File: config.mk
export PLATFORM = ihp-sg13g2
export DESIGN_NAME = core_sequencer
export DESIGN_NICKNAME = d
export VERILOG_FILES = /design/src/rtl/core_seq_pkg.sv /design/src/rtl/seq_timer.sv /design/src/rtl/core_sequencer.sv
export SDC_FILE = /design/constraint.sdc
export NUM_CORES = 1
export LEC_CHECK = 0
export ABC_AREA = 1
export BUFFER_PORTS_ARGS = -buffer_cell sg13g2_buf_2
export CAP_MARGIN = 15
export CORE_ASPECT_RATIO = 0.7
export CORE_MARGIN = 20
export CORE_UTILIZATION = 54
export DETAILED_ROUTE_END_ITERATION = 12
export PLACE_DENSITY_LB_ADDON = 0.3
export SLEW_MARGIN = 20
export SYNTH_ARGS = -nofsm -noshare
export SYNTH_HDL_FRONTEND = slang
export SYNTH_SLANG_ARGS = --single-unit
File: constraint.sdc
create_clock -name i_clk -period 1.99 [get_ports i_clk]
set_input_delay 0.0995 -clock i_clk [delete_from_list [all_inputs] [get_ports i_clk]]
set_output_delay 0.0995 -clock i_clk [all_outputs]
set_load 0.02 [all_outputs]
File: src/rtl/core_seq_pkg.sv
// Shared types and defaults for the five-stage control sequencer.
package core_seq_pkg;

    typedef enum logic [3:0] {
        StBoot    = 4'd0,
        StIdle    = 4'd1,
        StFetch   = 4'd2,
        StDecode  = 4'd3,
        StExec    = 4'd4,
        StMem     = 4'd5,
        StMemWait = 4'd6,
        StWb      = 4'd7,
        StHalt    = 4'd8,
        StErr     = 4'd9
    } state_e;

    localparam int unsigned StateWidth    = 4;
    localparam int unsigned DefBootCycles = 4;
    localparam int unsigned DefMemWaitMax = 16;

    // Bits needed to hold 0..n-1, never less than one.
    function automatic int unsigned cnt_width(input int unsigned n);
        return (n > 1) ? $clog2(n) : 1;
    endfunction

endpackage

File: src/rtl/seq_timer.sv
// Loadable up-counter with a terminal-count flag (count == Term).
module seq_timer #(
    parameter int unsigned Width = 4,
    parameter int unsigned Term  = 3
) (
    input  logic             clk,
    input  logic             rst,
    input  logic             load,
    input  logic [Width-1:0] load_value,
    input  logic             inc,
    output logic             at_term
);

    logic [Width-1:0] count_q;

    always_ff @(posedge clk or posedge rst) begin
        if (rst) begin
            count_q <= '0;
        end else if (load) begin
            count_q <= load_value;
        end else if (inc) begin
            count_q <= count_q + 1'b1;
        end
    end

    assign at_term = (count_q == Width'(Term));

endmodule

File: src/rtl/core_sequencer.sv
// Multi-cycle control sequencer: one instruction at a time, one-cycle stage enable strobes,
// memory-handshake stalls with timeout, halt handling and a retired-instruction counter.
module core_sequencer
    import core_seq_pkg::*;
#(
    parameter int unsigned BOOT_CYCLES  = DefBootCycles,
    parameter int unsigned MEM_WAIT_MAX = DefMemWaitMax
) (
    input  logic        i_clk,
    input  logic        i_reset,
    input  logic        i_run,
    input  logic        i_halt,
    input  logic        i_memReq,
    input  logic        i_memReady,
    input  logic        i_PCSrc,
    output logic        o_enIF,
    output logic        o_enID,
    output logic        o_enEX,
    output logic        o_enMEM,
    output logic        o_enWB,
    output logic        o_pcWrite,
    output logic        o_pcSel,
    output logic [3:0]  o_state,
    output logic        o_halted,
    output logic        o_timeout,
    output logic [31:0] o_instrCount
);

    localparam int unsigned BootW = cnt_width(BOOT_CYCLES);
    localparam int unsigned WaitW = cnt_width(MEM_WAIT_MAX);

    state_e      state_q, state_d;
    logic        halt_pending_q, halt_pending_d;
    logic        pc_sel_q, pc_sel_d;
    logic [31:0] count_q;

    logic        boot_term, wait_term;
    logic        wait_load, wait_inc;

    logic        en_if_q, en_id_q, en_ex_q, en_mem_q, en_wb_q;
    logic        halted_q, timeout_q;

    seq_timer #(
        .Width (BootW),
        .Term  (BOOT_CYCLES - 1)
    ) u_boot_timer (
        .clk        (i_clk),
        .rst        (i_reset),
        .load       (1'b0),
        .load_value ({BootW{1'b0}}),
        .inc        (state_q == StBoot),
        .at_term    (boot_term)
    );

    seq_timer #(
        .Width (WaitW),
        .Term  (MEM_WAIT_MAX - 1)
    ) u_wait_timer (
        .clk        (i_clk),
        .rst        (i_reset),
        .load       (wait_load),
        .load_value ({WaitW{1'b0}}),
        .inc        (wait_inc),
        .at_term    (wait_term)
    );

    always_comb begin
        state_d        = state_q;
        halt_pending_d = halt_pending_q;
        pc_sel_d       = pc_sel_q;
        wait_load      = 1'b0;
        wait_inc       = 1'b0;
        case (state_q)
            StBoot: begin
                if (boot_term) begin
                    state_d = i_run ? StFetch : StIdle;
                end
            end
            StIdle: begin
                if (i_run) begin
                    state_d = StFetch;
                end
            end
            StFetch: state_d = StDecode;
            StDecode: begin
                halt_pending_d = i_halt;
                state_d        = StExec;
            end
            StExec: state_d = StMem;
            StMem: begin
                if (!i_memReq || i_memReady) begin
                    pc_sel_d = i_PCSrc;
                    state_d  = StWb;
                end else begin
                    wait_load = 1'b1;
                    state_d   = StMemWait;
                end
            end
            StMemWait: begin
                if (i_memReady) begin
                    pc_sel_d = i_PCSrc;
                    state_d  = StWb;
                end else if (wait_term) begin
                    state_d = StErr;
                end else begin
                    wait_inc = 1'b1;
                end
            end
            StWb: begin
                // A pending halt wins over a dropped run request.
                if (halt_pending_q) begin
                    state_d = StHalt;
                end else begin
                    state_d = i_run ? StFetch : StIdle;
                end
            end
            StHalt: state_d = StHalt;
            StErr:  state_d = StErr;
            default: state_d = StErr;
        endcase
    end

    // Outputs are registered alongside the state so they always reflect state_q.
    always_ff @(posedge i_clk or posedge i_reset) begin
        if (i_reset) begin
            state_q        <= StBoot;
            halt_pending_q <= 1'b0;
            pc_sel_q       <= 1'b0;
            count_q        <= 32'd0;
            en_if_q        <= 1'b0;
            en_id_q        <= 1'b0;
            en_ex_q        <= 1'b0;
            en_mem_q       <= 1'b0;
            en_wb_q        <= 1'b0;
            halted_q       <= 1'b0;
            timeout_q      <= 1'b0;
        end else begin
            state_q        <= state_d;
            halt_pending_q <= halt_pending_d;
            pc_sel_q       <= pc_sel_d;
            if (state_q == StWb) begin
                count_q <= count_q + 32'd1;
            end
            en_if_q   <= (state_d == StFetch);
            en_id_q   <= (state_d == StDecode);
            en_ex_q   <= (state_d == StExec);
            en_mem_q  <= (state_d == StMem) || (state_d == StMemWait);
            en_wb_q   <= (state_d == StWb);
            halted_q  <= (state_d == StHalt);
            timeout_q <= (state_d == StErr);
        end
    end

    assign o_enIF       = en_if_q;
    assign o_enID       = en_id_q;
    assign o_enEX       = en_ex_q;
    assign o_enMEM      = en_mem_q;
    assign o_enWB       = en_wb_q;
    assign o_pcWrite    = en_wb_q;
    assign o_pcSel      = pc_sel_q;
    assign o_state      = state_q;
    assign o_halted     = halted_q;
    assign o_timeout    = timeout_q;
    assign o_instrCount = count_q;

endmodule

==> metrics.txt <==
outcome=finished clean; Worst EP required=2.11 ns; fmax=0.550 GHz; CTS Buffer Depth=2; number of synthesized register bits=51; final hold vios=0; WL final=6780 um; syn avg cell area=17.8 um^2; Nets=316; Critical Path AT=1.94 ns; setup TNS=0 ns; TritonRoute pass-1 iters=4; post-route total power=1.77 mW; I/O pins=52; Slew headroom=0.906; HP Start=i_run; CTS H-tree lvls=3; crit path capture type=flip-flop; path type of the worst setup path=reg -> reg; die footprint=16400 um^2; initial antenna violation count=0; CTS tree=done; Core Footprint=7090 um^2; most numerous cell on the critical path=nor3_2; PwrDens=364 nW/um^2; Clock Latency Late Sink=0.24 ns; pins over their fanout limit=0; FF-to-FF End=o_instrCount[30]$_DFFE_PP0P_; Pins Over Slew Limit=0; Min Clock Period, post-route=1.82 ns; setup violators final=0; sequential share of the synthesized area=0.603; Distinct cells, synth=22; first-pass GRT wire length=10600 um; total gr overflow=0; max-cap viol count=0; drt drc=0; routability congestion estimate=0.531; Netlist Area Pre-Place=4140 um^2; fill count=346; Cell Rows=18; TritonCTS Buffers=9; GRT Total Usage=0.0597; fin crit share=0.914; Fin Clk Skew=0.00615 ns; P_leak=164 nW; via count=1659; worst reg-to-reg setup slack=0.17 ns; CTS clk-pin slew, worst paths=0.05 ns; Crit-path slowest cell=nand4_1; syn nets=239; crit-path cells=nand2_2, nor2_2, nand4_1, nor3_2, nand4_1, nor3_2, nand3_1, nor3_2, nand2_1, nor2_1, a21oi_1; synthesis-to-finish area growth=17.8%; Initial Utilization=0.584; Tightest Pin Transition=0.236 ns; die height=113 um; Tapcells=0; vias in the first global route=1735; initial DRC count=63; worst hold path type=in -> reg; worst-case vdd ir drop=5280 uV; R2R depth=11; post-route ant nets=0; WHS Endpoint=o_enIF$_DFF_PP0_; WL/cell=21.7 um; share of cells above drive strength 1=0.221; diode count=0; crit path launch type=flip-flop; DPL Wire Length=5270 um; Vias per Instance=5.32; Synth Warn #=1; largest net degree at the start of global routing=9; slowest stage delay, CP=0.23 ns; clk sink count=51; IO buf count=51; RSZ-0062 raised after global routing=no; CTS root buffer=buf_4; FF-to-FF Start=o_instrCount[1]$_DFFE_PP0P_; largest fanout on the critical path=6; Die W=145 um; WHS Path Cells=3; Post-Syn Instances=232
-- per-stage QoR --
step / setup WS [ns] / area [um^2] / hold WS (ns) / cells / utilization
floorplan: 0.299 / 4140 / 0.192 / 232 / -
global placement: 0.247 / 4670 / 0.269 / 292 / 0.659
detailed placement: 0.116 / 4670 / 0.269 / 292 / 0.659
CTS: 0.101 / 4830 / 0.0172 / 306 / 0.681
global route: 0.0127 / 4880 / 0.0112 / 312 / 0.688
finish: 0.171 / 4880 / 0.0299 / 312 / 0.688
-- kinds of logic after synthesis --
kind of cell              synth area share
muxes                              0.00876
xor gates and xnor gates            0.0911
buffers and inverters               0.0548
and+or+nand+nor                      0.206
AOI/OAI and AO/OA                   0.0355
DFF                                  0.603
-- cells in the final DEF, fill, tap and decap left out, drive strengths merged --
master,netlist,final
buf,2,77
dfrbpq,51,51
inv,39,44
nand2,30,30
xnor2,20,20
nand3,16,16
nor2,15,15
nor3,12,12
a21oi,11,11
nor2b,9,9
xor2,6,6
nand4,6,6
o21ai,4,4
nand2b,4,4
nor4,2,2
mux2,2,2
and2,1,1
and3,1,1
a22oi,1,1
-- timing repair --
item                                    in CTS  in global routing
setup buffers                                0                  6
gates resized for setup                      0                  1
endpoints found under the setup margin       0                  6
hold buffers                                 0                  0
-- cell usage after synthesis (all sizes together) --
library cell,count,share of area
o21ai,4,0.0088
a21oi,11,0.024
xnor2,20,0.070
nand3,16,0.035
and2,1,0.0022
nand2,30,0.054
nor2b,9,0.020
xor2,6,0.021
nand2b,4,0.0088
nand4,6,0.016
a22oi,1,0.0026
buf,2,0.0035
nor2,15,0.027
mux2,2,0.0088
inv,39,0.051
dfrbpq,51,0.60
nor4,2,0.0053
and3,1,0.0031
nor3,12,0.035
-- worst max path at each step --
stage | cells past startpoint | end | from
after floorplan | 11 | o_instrCount[22]$_DFFE_PP0P_ | o_instrCount[1]$_DFFE_PP0P_
after global placement | 11 | o_instrCount[30]$_DFFE_PP0P_ | o_instrCount[1]$_DFFE_PP0P_
after detailed placement | 11 | o_instrCount[30]$_DFFE_PP0P_ | o_instrCount[1]$_DFFE_PP0P_
after CTS | 11 | o_instrCount[30]$_DFFE_PP0P_ | o_instrCount[1]$_DFFE_PP0P_
after global routing | 10 | o_instrCount[28]$_DFFE_PP0P_ | o_instrCount[1]$_DFFE_PP0P_
final | 11 | o_instrCount[30]$_DFFE_PP0P_ | o_instrCount[1]$_DFFE_PP0P_
-- flip-flops by register name, summed over array words and instances (netlist names), 2 cells and up --
name and count:
o_state 4, o_instrCount 32, u_wait_timer.count_q 4, u_boot_timer.count_q 2
-- report_power, final --
| group | switching [mW] | total, mW | internal (mW) |
|---|---|---|---|
| Clock | 0.215 | 0.389 | 0.174 |
| Sequential | 0.000407 | 1.36 | 1.36 |
| Combinational | 0.0154 | 0.0221 | 0.00665 |
-- cell type report --
| class | instances | area [um^2] | area share |
|---|---|---|---|
| flip-flops and latches | 51 | 2500 | 0.512 |
| multi-input cells | 140 | 1420 | 0.292 |
| repair buffers | 68 | 586 | 0.120 |
| inverters | 39 | 212 | 0.0435 |
| clock buffers | 9 | 131 | 0.0268 |
| clock inverters | 5 | 27.2 | 0.00558 |
-- critical path, delay by kind of cell (launching register included) --
| family | cells | cell delay, ns |
|---|---|---|
| AO/OA/AOI/OAI | 1 | 0.04 |
| flip-flops | 1 | 0.22 |
| AND/OR/NAND/NOR | 10 | 1.45 |
-- routing by layer --
layer	vias up	wire length, um	track usage	part of all wire
Metal1	932	-	-	-
Metal2	702	3690	0.149	0.54
Metal3	25	2990	0.0970	0.44
Metal4	0	103	0	0.015
Metal5	-	0	0	0
Note: power is estimated with default switching activity, not from simulation.
